File: config.mk
export PLATFORM = ihp-sg13g2
export DESIGN_NAME = rom_y_fetch_flat
export DESIGN_NICKNAME = d
export VERILOG_FILES = /design/src/rtl/rom_y_fetch_if.sv /design/src/rtl/rom_y_fetch.sv /design/src/flat_wrapper.sv
export SDC_FILE = /design/constraint.sdc
export NUM_CORES = 1
export LEC_CHECK = 0
export BUFFER_PORTS_ARGS = -buffer_cell sg13g2_buf_2
export CORE_MARGIN = 25
export CORE_UTILIZATION = 31
export CTS_CLUSTER_SIZE = 5
export DETAILED_ROUTE_END_ITERATION = 10
export HOLD_SLACK_MARGIN = 0.15
export PLACE_DENSITY_LB_ADDON = 0.2
export SLEW_MARGIN = 25
export SYNTH_ARGS = -nofsm -noshare
export SYNTH_HDL_FRONTEND = slang
export SYNTH_SLANG_ARGS = --single-unit
File: constraint.sdc
create_clock -name CK -period 2.5 [get_ports CK]
set_clock_uncertainty 0.15 [all_clocks]
set_input_delay 0.375 -clock CK [delete_from_list [all_inputs] [get_ports CK]]
set_output_delay 0.375 -clock CK [all_outputs]
set_load 0.1 [all_outputs]
File: src/rtl/rom_y_fetch_if.sv
// Bus bundle between rom_y_fetch, the ROM_Y macro, its controller and the y consumer.
// ROM_Y_FETCH_NORM_EN adds the norm_sq result to the bundle.
`ifndef ROM_ADDR_WIDTH
`define ROM_ADDR_WIDTH 8
`endif
`ifndef ROM_DATA_WIDTH
`define ROM_DATA_WIDTH 16
`endif

interface rom_y_fetch_if #(
   parameter int unsigned ADDR_W = `ROM_ADDR_WIDTH,
   parameter int unsigned DATA_W = `ROM_DATA_WIDTH
);
`ifdef ROM_Y_FETCH_NORM_EN
   localparam int unsigned NORM_W = 2 * DATA_W + ADDR_W;
   logic [NORM_W-1:0] norm_sq;
`endif
   logic              start;
   logic [ADDR_W-1:0] base_addr;
   logic [ADDR_W-1:0] len;
   logic              busy;
   logic              done;
   logic [ADDR_W-1:0] rom_a;
   logic              rom_oe;
   logic [DATA_W-1:0] rom_q;
   logic [DATA_W-1:0] y_data;
   logic [ADDR_W-1:0] y_idx;
   logic              y_valid;
   logic              y_ready;

   modport master (
`ifdef ROM_Y_FETCH_NORM_EN
      output norm_sq,
`endif
      input  start, base_addr, len, rom_q, y_ready,
      output busy, done, rom_a, rom_oe, y_data, y_idx, y_valid
   );

   modport slave (
`ifdef ROM_Y_FETCH_NORM_EN
      input  norm_sq,
`endif
      output start, base_addr, len, rom_q, y_ready,
      input  busy, done, rom_a, rom_oe, y_data, y_idx, y_valid
   );
endinterface

File: src/rtl/rom_y_fetch.sv
// Streams the y vector out of ROM_Y through a 2-entry credit-controlled FIFO.
// Optional ||y||^2 accumulator enabled by defining ROM_Y_FETCH_NORM_EN.
`ifndef ROM_ADDR_WIDTH
`define ROM_ADDR_WIDTH 8
`endif
`ifndef ROM_DATA_WIDTH
`define ROM_DATA_WIDTH 16
`endif

module rom_y_fetch #(
   parameter int unsigned ADDR_W = `ROM_ADDR_WIDTH,
   parameter int unsigned DATA_W = `ROM_DATA_WIDTH
) (
   input logic           CK,
   input logic           RST_N,
   rom_y_fetch_if.master bus
);
   localparam int unsigned CNT_W = 3;

   typedef enum logic [1:0] {IDLE, FETCH, DRAIN, FIN} state_t;

   state_t            state, state_n;
   logic [ADDR_W-1:0] len_q;
   logic [ADDR_W-1:0] issue_cnt;
   logic [ADDR_W-1:0] pop_cnt;
   logic              pend;
   logic [1:0]        fifo_cnt;
   logic [DATA_W-1:0] slot1_data;
   logic [ADDR_W-1:0] slot1_idx;
   logic [ADDR_W-1:0] wr_idx;

   logic              pop;
   logic              credit_ok;
   logic              last_issue;
   logic              issue;
   logic              start_acc;
   logic              busy_n;
   logic              done_n;
   logic              rom_oe_n;

   assign pop        = bus.y_valid & bus.y_ready;
   assign credit_ok  = (CNT_W'(fifo_cnt) + CNT_W'(pend)) < (CNT_W'(2) + CNT_W'(pop));
   assign last_issue = (issue_cnt + ADDR_W'(1)) == len_q;
   // The word returning this cycle was issued last cycle, before issue_cnt advanced.
   assign wr_idx     = issue_cnt - ADDR_W'(1);

   always_ff @(posedge CK or negedge RST_N) begin
      if (!RST_N) state <= IDLE;
      else        state <= state_n;
   end

   always_comb begin
      state_n   = state;
      issue     = 1'b0;
      start_acc = 1'b0;
      unique case (state)
         IDLE: begin
            if (bus.start) begin
               start_acc = 1'b1;
               state_n   = (bus.len == '0) ? FIN : FETCH;
            end
         end
         FETCH: begin
            issue = credit_ok;
            if (issue && last_issue) state_n = DRAIN;
         end
         DRAIN: begin
            if (pop && ((pop_cnt + ADDR_W'(1)) == len_q)) state_n = FIN;
         end
         FIN:     state_n = IDLE;
         default: state_n = IDLE;
      endcase
      busy_n   = (state_n != IDLE);
      done_n   = (state_n == FIN);
      rom_oe_n = (state_n == FETCH) || ((state_n == DRAIN) && issue);
   end

   // rom_a always points at the next unissued word and parks on the last one.
   always_ff @(posedge CK or negedge RST_N) begin
      if (!RST_N) begin
         bus.busy   <= 1'b0;
         bus.done   <= 1'b0;
         bus.rom_oe <= 1'b0;
         bus.rom_a  <= '0;
         pend       <= 1'b0;
         len_q      <= '0;
         issue_cnt  <= '0;
         pop_cnt    <= '0;
      end else begin
         bus.busy   <= busy_n;
         bus.done   <= done_n;
         bus.rom_oe <= rom_oe_n;
         pend       <= issue;
         if (start_acc) begin
            len_q     <= bus.len;
            issue_cnt <= '0;
            pop_cnt   <= '0;
            bus.rom_a <= bus.base_addr;
         end else begin
            if (issue) begin
               issue_cnt <= issue_cnt + ADDR_W'(1);
               if (!last_issue) bus.rom_a <= bus.rom_a + ADDR_W'(1);
            end
            if (pop) pop_cnt <= pop_cnt + ADDR_W'(1);
         end
      end
   end

   // Head entry lives directly in the y_* output registers; slot1 is the second entry.
   always_ff @(posedge CK or negedge RST_N) begin
      if (!RST_N) begin
         fifo_cnt    <= '0;
         bus.y_valid <= 1'b0;
         bus.y_data  <= '0;
         bus.y_idx   <= '0;
         slot1_data  <= '0;
         slot1_idx   <= '0;
      end else begin
         unique case ({pend, pop})
            2'b10: begin
               fifo_cnt <= fifo_cnt + 2'd1;
               if (fifo_cnt == 2'd0) begin
                  bus.y_data  <= bus.rom_q;
                  bus.y_idx   <= wr_idx;
                  bus.y_valid <= 1'b1;
               end else begin
                  slot1_data <= bus.rom_q;
                  slot1_idx  <= wr_idx;
               end
            end
            2'b01: begin
               fifo_cnt <= fifo_cnt - 2'd1;
               if (fifo_cnt == 2'd2) begin
                  bus.y_data <= slot1_data;
                  bus.y_idx  <= slot1_idx;
               end else begin
                  bus.y_valid <= 1'b0;
               end
            end
            2'b11: begin
               if (fifo_cnt == 2'd1) begin
                  bus.y_data <= bus.rom_q;
                  bus.y_idx  <= wr_idx;
               end else begin
                  bus.y_data <= slot1_data;
                  bus.y_idx  <= slot1_idx;
                  slot1_data <= bus.rom_q;
                  slot1_idx  <= wr_idx;
               end
            end
            default: ;
         endcase
      end
   end

   overflow_chk: assert property (@(posedge CK) disable iff (!RST_N)
      !(pend && !pop && (fifo_cnt == 2'd2)));

`ifdef ROM_Y_FETCH_NORM_EN
   localparam int unsigned NORM_W = 2 * DATA_W + ADDR_W;
   logic signed [2*DATA_W-1:0] sq;

   assign sq = $signed(bus.y_data) * $signed(bus.y_data);

   always_ff @(posedge CK or negedge RST_N) begin
      if (!RST_N)         bus.norm_sq <= '0;
      else if (start_acc) bus.norm_sq <= '0;
      else if (pop)       bus.norm_sq <= bus.norm_sq + NORM_W'(sq);
   end
`endif

endmodule

File: src/flat_wrapper.sv
// flat-port wrapper written by rule: the top's interface ports become plain ports
module rom_y_fetch_flat 
#(
   parameter int unsigned ADDR_W = `ROM_ADDR_WIDTH,
   parameter int unsigned DATA_W = `ROM_DATA_WIDTH
)
  (CK, RST_N, bus_start, bus_base_addr, bus_len, bus_rom_q, bus_y_ready, bus_busy, bus_done, bus_rom_a, bus_rom_oe, bus_y_data, bus_y_idx, bus_y_valid);
  rom_y_fetch_if #(.ADDR_W(ADDR_W), .DATA_W(DATA_W)) bus_i ();
  input logic CK;
  input logic RST_N;
  input wire logic [$bits(bus_i.start)-1:0] bus_start;
  input wire logic [$bits(bus_i.base_addr)-1:0] bus_base_addr;
  input wire logic [$bits(bus_i.len)-1:0] bus_len;
  input wire logic [$bits(bus_i.rom_q)-1:0] bus_rom_q;
  input wire logic [$bits(bus_i.y_ready)-1:0] bus_y_ready;
  output wire logic [$bits(bus_i.busy)-1:0] bus_busy;
  output wire logic [$bits(bus_i.done)-1:0] bus_done;
  output wire logic [$bits(bus_i.rom_a)-1:0] bus_rom_a;
  output wire logic [$bits(bus_i.rom_oe)-1:0] bus_rom_oe;
  output wire logic [$bits(bus_i.y_data)-1:0] bus_y_data;
  output wire logic [$bits(bus_i.y_idx)-1:0] bus_y_idx;
  output wire logic [$bits(bus_i.y_valid)-1:0] bus_y_valid;
  assign bus_i.start = bus_start;
  assign bus_i.base_addr = bus_base_addr;
  assign bus_i.len = bus_len;
  assign bus_i.rom_q = bus_rom_q;
  assign bus_i.y_ready = bus_y_ready;
  assign bus_busy = bus_i.busy;
  assign bus_done = bus_i.done;
  assign bus_rom_a = bus_i.rom_a;
  assign bus_rom_oe = bus_i.rom_oe;
  assign bus_y_data = bus_i.y_data;
  assign bus_y_idx = bus_i.y_idx;
  assign bus_y_valid = bus_i.y_valid;
  rom_y_fetch #(.ADDR_W(ADDR_W), .DATA_W(DATA_W)) u_core (.CK(CK), .RST_N(RST_N), .bus(bus_i));
endmodule
==> summary.md, run 1 <==
| Metric | Value |
|---|---|
| Status | finished, violations left |
| Failing checks | max-fanout violations |
| Cell count of the worst reg-to-reg path | 8 |
| Syn Nets | ~520 |
| Final Cell Area | approximately 11,000 um^2 |
| Initial drt markers | between 100 and 150 |
| Routed vias/inst | 6.087 |
| Max Fclk | 502.7 MHz |
| Initial core utilization | 32.01% |
| Max-fanout violation count | 1 |
| Distinct cell type count after synthesis | 33 |
| Layout area overhead | 23.33% |
| Register area share after synthesis | 50.45% |
| CP Capture Point | u_core.bus.rom_a[7] |
| ANT cells | 0 |
| CP startpoint | u_core.issue_cnt[2] |
| Number of global-route vias before repair | 3,947 |
| Ranking of synthesized cells by area | dfrbpq_1 50%, mux2_1 12%, o21ai_1 5.2% |
| Max-slew violation count | 0 |
| GRT overflow | 0 |
| Die area | ~47,000 um^2 |
| H-Tree Depth | 4 |
| Critical Path RT | around 2500 ps |
| Worst hold path type | flop to flop |
| Clk sinks | slightly below 90 |
| Final wirelength | approximately 17,000 um |
| Final ANT Viol Nets | 0 |
| Startpoint Class | flop |
| Chip height | about 220 um |
| Syn. warnings | 1 |
| CTS clk-pin slew, worst paths | about 30 ps |
| Worst R2R End | u_core.bus.rom_a[7] |
| Total global-route track usage | roughly 4.8% |
| Endpoints failing setup | 0 |
| Crit path max fanout | 8 |
| Die Wd | between 200 and 250 um |
| CTS buffer count | 17 |
| # port buffers | 71 |
| Fin. Hold Viols | 0 |
| Mean Syn Cell Area | roughly 18 um^2 |
| RSZ-0062 raised after global routing | false |
| Post-route non-filler standard cell count | approximately 620 |
| Leak pwr | roughly 1100 nW |
| Core Box Area | about 27,000 um^2 |
| Syn Inst Count | around 480 |
| Max clock buf depth | 2 |
| HPWL after detailed placement | between 10,000 and 15,000 um |
| Largest area contributor in the netlist | dfrbpq_1 |
| Kind of end point of the critical path | flop |
| Synth top area share | between 50% and 60% |
| R2R Setup Slk | about 510 ps |
| Via count | around 3,800 |
| GPL Wtd Cong | between 0.5 and 0.6 |
| Slew @ Worst Pin | ~570 ps |
| VDD IR max | between 7 and 8 mV |
| # placed instances | 559 |
| Critical path arrival | approximately 2000 ps |
| Number of synthesized register bits | 89 |
| CP Class | flop to flop |
| Clock network latency to the later pin of the worst-skew pair | 300 ps |
| Initial antenna violation count | 0 |
| Largest net degree at the start of global routing | 17 |
| First drt pass iteration count | 4 |
| Hold WS | ~150 ps |
| Relative slew slack | slightly below 80% |
| Global-route wire length before repair | roughly 26,000 um |
| Dpl cell area | between 9000 and 10,000 um^2 |
| Resized cells post-CTS | 0 |
| PwrDens | ~700 nW/um^2 |
| Mapped Area | 8642 um^2 |
| Crit share post-route | between 70% and 80% |
| I/O pin cnt | about 70 |
| Wire per inst | roughly 27 um |
| DRC errors left | 0 |
| Max Cap Viol | 0 |
| R2r startpoint | u_core.issue_cnt[2] |
| FP Rows | between 40 and 50 |
| Root buf cell | buf_8 |
| Final min period | between 1500 and 2000 ps |
| Tap cells | 0 |
| Setup TNS | 0 ps |
| CTS tree | done |
| Share of layout cells above drive strength 1 | 15.73% |
| Nets | about 650 |
## synthesized netlist by cell type (all sizes together)
library cell	n
a21o	3
nand3b	6
a22oi	5
nand2b	10
nor3	14
xnor2	18
or3	4
a221oi	5
nor2b	7
buf	38
nand2	43
nand3	21
nor4	10
xor2	13
and3	2
a21oi	19
nor2	28
or2	3
nand4	6
mux2	57
dfrbpq	89
and4	1
o21ai	50
inv	20
or4	6
and2	3
## repair_timing
action	4_1_cts	5_1_grt
hold endpoints to repair	42	0
hold buffers	40	0
setup buffers	0	0
## per-stage QoR
| stage | power (W) | setup slack [ps] | util, % |
|---|---|---|---|
| 3_3_place_gp | 0.005961 | 570.3 | 34.14 |
| 4_1_cts | 0.007525 | 506.4 | 39.48 |
| 5_1_grt | 0.007845 | 374.0 | 39.48 |
| 3_5_place_dp | 0.006002 | 498.9 | 34.14 |
| 2_1_floorplan | 0.005445 | 646.7 | - |
| 6_report | 0.007461 | 510.9 | 39.48 |
## cell usage in the layout (no fill, tap or decap), types with 7 or more instances in the layout
cell | Yosys | routed
inv_1 | 20 | 27
mux2_1 | 57 | 57
nand2b_1 | 10 | 10
buf_1 | 29 | 40
buf_2 | 3 | 76
nor2b_1 | 7 | 7
nand2_1 | 43 | 43
dfrbpq_1 | 89 | 89
nor3_1 | 13 | 13
a21oi_1 | 18 | 18
dlygate4sd3_1 | 0 | 40
xnor2_1 | 18 | 18
buf_16 | 2 | 16
nand3_1 | 21 | 21
o21ai_1 | 50 | 50
xor2_1 | 13 | 13
nor2_1 | 28 | 28
nor4_1 | 9 | 9
## worst max-delay path, stage by stage (launching register included)
cell      delay [ps]
dfrbpq_1         270
and3_2           200
nand3_1          190
mux2_1           190
nor4_2           190
a22oi_1          260
buf_1            150
or4_1            210
nand3_1           40
## routing by layer
metal / global-route usage [%] / vias up / routed length (um)
Metal1: - / 2017 / -
Metal2: 11.17 / 1735 / 8346
Metal3: 8.278 / 40 / 8129
Metal4: 0 / 0 / 173
Metal5: 0 / - / 0
## report_power, final
part,switching (W),internal (W)
logic,0.00184,0.00109
registers,0.000322,0.00280
clock network,0.000446,0.000966
## worst min-delay path by stage
stage                         from             endpoint  slack (ps)  cells after the start
6_report       u_core.slot1_idx[6]  u_core.slot1_idx[6]         150                      2
5_1_grt        u_core.slot1_idx[2]  u_core.bus.y_idx[2]         170                      2
4_1_cts        u_core.slot1_idx[6]  u_core.slot1_idx[6]         150                      2
3_5_place_dp   u_core.slot1_idx[7]  u_core.slot1_idx[7]         130                      2
3_3_place_gp   u_core.slot1_idx[1]  u_core.slot1_idx[1]         120                      2
2_1_floorplan  u_core.slot1_idx[1]  u_core.slot1_idx[1]         110                      2
## logic make-up after synthesis
kind of cell	Yosys count	share of synthesized area [%]
DFF	89	50.45
buffers and inverters	58	5.942
AOI/OAI and AO/OA	82	9.215
muxes	57	11.97
and+or+nand+nor	164	17.22
xor gates and xnor gates	31	5.207
## sequential cells by signal (all words and copies together) (netlist names)
signal,flops
u_core.len_q,8
u_core.bus.busy,1
u_core.bus.rom_oe,1
u_core.bus.y_valid,1
u_core.fifo_cnt,2
u_core.bus.rom_a,8
u_core.slot1_data,16
u_core.bus.y_data,16
u_core.bus.done,1
u_core.state,2
u_core.slot1_idx,8
u_core.issue_cnt,8
u_core.pop_cnt,8
u_core.bus.y_idx,8
u_core.pend,1
## layout make-up
type	count	area, um^2
Clock inverter	7	38.10
Timing Repair Buffer	156	1633
Clock buffer	17	749.3
Multi-Input combinational cell	334	3769
Inverter	20	108.9
Fill cell	1646	16340
Sequential cell	89	4360
No activity file was read; power rests on OpenSTA's default activity.
==> run 2, diff against run 1 <==
--- a/config.mk
+++ b/config.mk
@@ -5,6 +5,7 @@
 export SDC_FILE = /design/constraint.sdc
 export NUM_CORES = 1
 export LEC_CHECK = 0
+export ABC_AREA = 1
 export BUFFER_PORTS_ARGS = -buffer_cell sg13g2_buf_2
 export CORE_MARGIN = 25
 export CORE_UTILIZATION = 31
==> constraint.sdc (replaced) <==
create_clock -name CK -period 1.7 [get_ports CK]
set_clock_uncertainty 0.15 [all_clocks]
set_input_delay 0.255 -clock CK [delete_from_list [all_inputs] [get_ports CK]]
set_output_delay 0.255 -clock CK [all_outputs]
set_load 0.1 [all_outputs]
==> run 2 against run 1 <==
  * Die area fell by 5.0%
  * Utilization rose by 2.2 points
  * Worst hold slack got worse by 2.9 ps
  * Final area barely moved
  * Combinational power fell by 96%
  * Worst setup slack got worse by 410 ps
  * Sequential share of layout area rose by 0.089 points
  * Highest routed layer unchanged
  * Total power fell by 34%
  * Non-clock buffer count rose by 27
  * First-iteration DRC count fell by 21%
  * The flow still finishes with violations (max-fanout violations)
==> summary.md, run 2 <==
| Metric | Value |
|---|---|
| Hold WS | 145.4 ps (-2.857 ps) |
| Fillers | 1,587 (-3.6%) |
| R2R Setup Slk | 110 ps (-400 ps) |
| Hold Path Depth | 2 (unchanged) |
| Max-slew violation count | 0 (unchanged) |
| Tap cells | 0 (unchanged) |
| Setup TNS | 0 ps (unchanged) |
| Most frequent cells in the layout | 90 x nand2_1, 85 x dfrbpq_1, 78 x buf_2 |
| GRT overflow | 0 (unchanged) |
| VDD IR max | 4.396 mV (-45%) |
| Worst hold path type | flop to flop |
| Worst setup margin | 101.4 ps (-409.6 ps) |
| Cell count of the worst reg-to-reg path | 13 (+5) |
| Via count | 3,803 (+0.29%) |
| Syn Nets | 538 (+4.1%) |
| Final min period | approximately 1600 ps |
| HPWL after detailed placement | 12,450 um (-1.5%) |
| CTS buffer count | 17 (unchanged) |
| Distinct cell type count after synthesis | 28 (-15%) |
| Max Fclk | roughly 630 MHz |
| Crit path max fanout | 8 (unchanged) |
| Crit share post-route | 94.04% |
| Largest area contributor in the netlist | dfrbpq_1 |
| Die Wd | 211.5 um (-2.5%) |
| Syn. warnings | 1 (unchanged) |
| Relative slew slack | 85.83% (+8.6 points) |
| Initial antenna violation count | 0 (unchanged) |
| Worst R2R End | u_core.bus.rom_a[5] |
| Chip height | 211.5 um (-2.5%) |
| Endpoints failing setup | 0 (unchanged) |
| Mapped Area | 8081 um^2 (-6.5%) |
| Critical Path RT | 1710 ps (-820 ps) |
| Final wirelength | 16,020 um (-3.8%) |
| RSZ-0062 raised after global routing | true |
| Count leader, synth | nand2_1 |
| Commonest cells in the netlist | 97 x nand2_1, 89 x dfrbpq_1, 63 x inv_1, 44 x a21oi_1, 33 x nor2_1 |
| Place WS | 56.62 ps (-442.3 ps) |
| CTS tree | done |
| Largest net degree at the start of global routing | 17 (unchanged) |
| Critical path arrival | 1610 ps (-410 ps) |
| HP Start | u_core.pop_cnt[3] |
| Register area share after synthesis | 53.96% (+3.5 points) |
| Syn Inst Count | 502 (+4.4%) |
| Max-fanout violation count | 1 (unchanged) |
| Status | finished, violations left |
| Ranking of synthesized cells by area | dfrbpq_1 54%, nand2_1 8.7%, a21oi_1 4.9% |
| Hold endpoint | u_core.pop_cnt[3] |
| I/O pin cnt | 72 (unchanged) |
| Nets | 720 (+10%) |
| Routed vias/inst | 5.520 (-9.3%) |
| Clock network latency to the later pin of the worst-skew pair | 300 ps (about the same) |
| First drt pass iteration count | 4 (unchanged) |
| Mean Syn Cell Area | 16.10 um^2 (-10%) |
| CP max-delay cell | dlygate4sd3_1 |
| Slew @ Worst Pin | 355.2 ps (-214.5 ps) |
| ANT cells | 0 (unchanged) |
| CP max stage delay | 350 ps (+80 ps) |
| Number of synthesized register bits | 89 (unchanged) |
| Wire per inst | 23.25 um (-13%) |
| CP startpoint | bus_y_ready |
| Layout area overhead | 31.81% |
| Die area | 44,720 um^2 (-5.0%) |
| CTS clk-pin slew, worst paths | 30 ps (about the same) |
| Core Box Area | 25,530 um^2 (-5.4%) |
| Share of layout cells above drive strength 1 | 19.45% (+3.7 points) |
| Root buf cell | buf_8 |
| Fin. Hold Viols | 0 (unchanged) |
| Top Registers | u_core.bus.y_data x16, u_core.slot1_data x16 |
| Max clock buf depth | 2 (unchanged) |
| Crit-path leading delay family | buffers and inverters |
| Critical path cell sequence | dlygate4sd3_1 > buf_2 > nand2_2 > nor2_1 > inv_1 > nor2_1 > inv_1 > a21oi_2 > nand2_2 > inv_2 > nor2_2 > inv_1 > nand2_2 > buf_8 > o21ai_1 |
| Clk sinks | 89 (unchanged) |
| R2r startpoint | u_core.issue_cnt[1] |
| Most common cell after layout, fill and taps aside | nand2_1 |
| Initial core utilization | 31.66% (-0.36 points) |
| Worst path bufs/invs | 7 (+6) |
| Main synth FF type | dfrbpq_1 |
| H-Tree Depth | 4 (unchanged) |
| # port buffers | 71 (unchanged) |
| Initial drt markers | 107 (-21%) |
| FP Rows | 42 (-2.3%) |
| DRC errors left | 0 (unchanged) |
| Startpoint Class | input port |
| Global-route wire length before repair | 25,210 um (-4.2%) |
| PwrDens | 460.9 nW/um^2 (-34%) |
| Final ANT Viol Nets | 0 (unchanged) |
| Number of global-route vias before repair | 4,057 (+2.8%) |
| Leak pwr | 997.0 nW (-9.1%) |
| CP Class | input port to flop |
| Kind of end point of the critical path | flop |
| Total global-route track usage | 4.876% (+0.083 points) |
| Synth top area share | 53.96% (+3.5 points) |
| GPL Wtd Cong | 0.5272 (+3.6%) |
| Max Cap Viol | 0 (unchanged) |
| Failing checks | max-fanout violations |
-- run 2: cell types whose count changed in the layout (fill, tap and decap cells not counted), moves of 16 or more --
cell | before | now
a21oi_1 | 18 | 43
a22oi_1 | 5 | 21
buf_1 | 40 | 57
inv_1 | 27 | 69
mux2_1 | 57 | 21
nand2_1 | 43 | 90
nand2_2 | 0 | 17
o21ai_1 | 50 | 32
-- run 2: worst max-delay path by stage --
stage,to,slack [ps],cells after the start
6_report,u_core.bus.rom_a[5],100,15
5_1_grt,u_core.bus.rom_a[5],-50,15
4_1_cts,u_core.bus.y_idx[7],40,11
3_5_place_dp,u_core.bus.rom_a[4],60,15
3_3_place_gp,u_core.bus.rom_oe,80,15
2_1_floorplan,u_core.bus.rom_a[2],90,13
-- run 2: logic make-up (layout without fill, tap and decap cells) --
logic type	Yosys count	after routing	share of synthesized area (%)
compound gates	101	101	12.00
xor+xnor	25	25	4.491
buf+inv	85	272	6.938
flops	89	89	53.96
mux	21	21	4.715
simple gates	181	181	17.90
-- run 2: power by group --
group	internal, W	switching, W
combinational	0.0000724	0.0000522
clock	0.00142	0.000649
sequential	0.00272	0
total	0.00421	0.000701
-- run 2: through the flow --
step	utilization (%)	instance area [um^2]	instances	total power, W
after global placement	35.54	9072	617	0.002817
final	41.73	10650	689	0.004910
after detailed placement	35.54	9072	617	0.002818
after floorplan	-	8083	502	0.002748
after CTS	41.31	10550	683	0.004956
after global routing	41.73	10650	689	0.005035
-- run 2: metal layers --
layer   up-vias  routed length (um)  global-route usage [%]
Metal5        -                   0                       0
Metal4        0                 127                       0
Metal3       26                7923                   8.708
Metal2     1703                7966                   11.00
Metal1     2074                   -                       -
-- run 2: layout make-up --
class / instances / area (um^2) / area share (%)
Clock buffer: 17 / 749.3 / 7.035
Clock inverter: 7 / 38.10 / 0.3577
Inverter: 65 / 359.3 / 3.373
Multi-Input combinational cell: 328 / 3199 / 30.03
Sequential cell: 89 / 4367 / 41.00
Timing Repair Buffer: 183 / 1940 / 18.21
-- run 2: tightest hold or removal path, stage by stage, from the launching register on --
cell	delay, ps
dfrbpq_1	170
nand2_1	40
o21ai_1	40
-- run 2: repair_timing --
item,4_1_cts,5_1_grt
setup endpoints to repair,0,54
setup buffers,0,6
resized for setup,0,15
hold buffers,42,0
hold endpoints to repair,57,0
==> run 3, diff against run 2 <==
--- a/config.mk
+++ b/config.mk
@@ -7,7 +7,6 @@
 export LEC_CHECK = 0
 export ABC_AREA = 1
 export BUFFER_PORTS_ARGS = -buffer_cell sg13g2_buf_2
-export CORE_MARGIN = 25
 export CORE_UTILIZATION = 31
 export CTS_CLUSTER_SIZE = 5
 export DETAILED_ROUTE_END_ITERATION = 10
==> constraint.sdc (replaced) <==
create_clock -name CK -period 2 [get_ports CK]
set_clock_uncertainty 0.15 [all_clocks]
set_input_delay 0.3 -clock CK [delete_from_list [all_inputs] [get_ports CK]]
set_output_delay 0.3 -clock CK [all_outputs]
set_load 0.1 [all_outputs]
==> run 3 against run 2 <==
  * The run still ends with max-fanout violations unresolved
  * Final area shrank 3.2%
  * Final cell count decreased by 3.9%
  * Routed wire length is 4.6% lower
  * Count of clock-buffer cells in the layout unchanged
  * Total power fell by 15%
  * Combinational power decreased by 19%
  * Global-route usage rose by 0.62 points
  * Worst hold slack improved by 0.51 ps
  * Utilization fell by 1.4 points
==> summary.md, run 3 (same netlist as run 2, synthesis figures left out) <==
| Metric | Value |
|---|---|
| Status | finished, violations left |
| Failing checks | max-fanout violations |
| Max-fanout violation count | 1 (unchanged) |
| Number of global-route vias before repair | 3,949 (-2.7%) |
| Most frequent cells in the layout | 97 x nand2_1, 89 x dfrbpq_1, 76 x buf_2 |
| Initial antenna violation count | 0 (unchanged) |
| CP Class | flop to flop |
| First drt pass iteration count | 4 (unchanged) |
| Critical Path RT | 2030 ps (+320 ps) |
| Max Cap Viol | 0 (unchanged) |
| Slew @ Worst Pin | 372.1 ps (+16.88 ps) |
| Nets | 693 (-3.8%) |
| Global-route wire length before repair | 24,650 um (-2.2%) |
| Crit path max fanout | 8 (unchanged) |
| DRC errors left | 0 (unchanged) |
| Clk sinks | 89 (unchanged) |
| Tap cells | 0 (unchanged) |
| Initial core utilization | 31.66% (unchanged) |
| Max-slew violation count | 0 (unchanged) |
| GRT overflow | 0 (unchanged) |
| Startpoint Class | flop |
| Largest net degree at the start of global routing | 17 (unchanged) |
| Final Cell Area | 10,310 um^2 (-3.2%) |
| Final Core Density | 40.38% (-1.4 points) |
| Final wirelength | 15,280 um (-4.6%) |
| CTS buffer count | 17 (unchanged) |
| Fillers | 1,573 (-0.88%) |
| Routed vias/inst | 5.536 (+0.30%) |
| RSZ-0062 raised after global routing | false |
| Total global-route track usage | 5.493% (+0.62 points) |
| # port buffers | 71 (unchanged) |
| CTS clk-pin slew, worst paths | 30 ps (about the same) |
| Critical path arrival | 1900 ps (+290 ps) |
| Kind of end point of the critical path | flop |
| CTS tree | done |
| Hold WS | 145.9 ps (+0.5090 ps) |
| Worst hold path type | flop to flop |
| Die area | 38,600 um^2 (-14%) |
| Metal3 routed WL | 7422 um (-6.3%) |
| I/O pin cnt | 72 (unchanged) |
| Dpl cell area | 8851 um^2 (-2.4%) |
| Max layer used | Metal4 |
| Fin. Hold Viols | 0 (unchanged) |
| Leak pwr | 1020 nW (+2.3%) |
| Wire per inst | 23.08 um (-0.70%) |
| FP Rows | 42 (unchanged) |
| PwrDens | 405.4 nW/um^2 (-12%) |
| Via count | 3,665 (-3.6%) |
| Setup TNS | 0 ps (unchanged) |
| Max Fclk | between 500 and 600 MHz |
| Initial drt markers | 148 (+38%) |
| Share of layout cells above drive strength 1 | 16.77% (-2.7 points) |
| Final ANT Viol Nets | 0 (unchanged) |
| Seq. cell area | 4360 um^2 (-0.17%) |
| Max clock buf depth | 2 (unchanged) |
| VDD IR max | 4.359 mV (-0.84%) |
| Clock network latency to the later pin of the worst-skew pair | 290 ps (about the same) |
| Layout area overhead | 27.55% |
| Top Registers | u_core.bus.y_data x16, u_core.slot1_data x16 |
| Metal4 routed WL | 101 um (-20%) |
| Root buf cell | buf_8 |
| HPWL after detailed placement | 11,650 um (-6.4%) |
| GPL Wtd Cong | 0.5130 (-2.7%) |
| Crit share post-route | 93.37% |
| Most common cell after layout, fill and taps aside | nand2_1 |
| Endpoints failing setup | 0 (unchanged) |
| WL Metal2 | 7759 um (-2.6%) |
| Chip height | 196.5 um (-7.1%) |
| Core Box Area | 25,530 um^2 (unchanged) |
| Relative slew slack | 85.16% (-0.67 points) |
| ANT cells | 0 (unchanged) |
| Multi-input gate area | 3161 um^2 (-1.2%) |
| Die Wd | 196.5 um (-7.1%) |
| Final min period | roughly 1900 ps |
| Total Power | 0.004179 W (-15%) |
| H-Tree Depth | 4 (unchanged) |
-- run 3: cell type report --
class	count	area share, %
sequential	89	42.30
timing repair buffer	156	15.93
clock buffer	17	7.270
inverter	65	3.468
clock inverter	7	0.3697
multi-input combinational	328	30.66
-- run 3: worst paths after layout --
| kind | startpoint | endpoint | slack, ps | cells after the start |
|---|---|---|---|---|
| worst max-delay path | u_core.bus.y_valid | u_core.bus.y_data[12] | 130 | 10 |
| worst min-delay path | u_core.bus.y_data[3] | u_core.bus.y_data[3] | 150 | 2 |
| worst max register to register | u_core.bus.y_valid | u_core.bus.y_data[12] | 130 | 10 |
| worst min register to register | u_core.bus.y_data[3] | u_core.bus.y_data[3] | 150 | 2 |
| max in group asynchronous | RST_N | u_core.slot1_data[11] | 1090 | 4 |
| min in group asynchronous | RST_N | u_core.fifo_cnt[0] | 220 | 2 |
-- run 3: metrics by stage --
step	setup slack [ps]	instances
floorplan	208.3	502
detailed placement	177.1	597
global placement	236.2	597
global route	11.90	662
finish	132.6	662
CTS	184.6	662
-- run 3: critical path, cell delays in order, from the launching register on --
cell and delay [ps]:
dfrbpq_1 200, nand2_2 100, inv_1 100, a21oi_1 50, inv_1 50, o21ai_1 180, buf_2 180, buf_1 160
a21oi_1 130, a22oi_1 80, dlygate4sd3_1 390
-- run 3: power breakdown --
group          internal [W]  switching (W)
clock               0.00121       0.000562
sequential          0.00231              0
combinational     0.0000591      0.0000415
-- run 3: metal layers --
metal | track usage, % | vias up
Metal1 | - | 2016
Metal2 | 12.63 | 1629
Metal3 | 9.618 | 20
Metal4 | 0 | 0
Metal5 | 0 | -
-- run 3: timing repair --
item / CTS / global route
endpoints found under the setup margin: 0 / 0
hold buffers: 41 / 0
setup buffers: 0 / 0
gates resized for setup: 0 / 0
endpoints found under the hold margin: 51 / 0
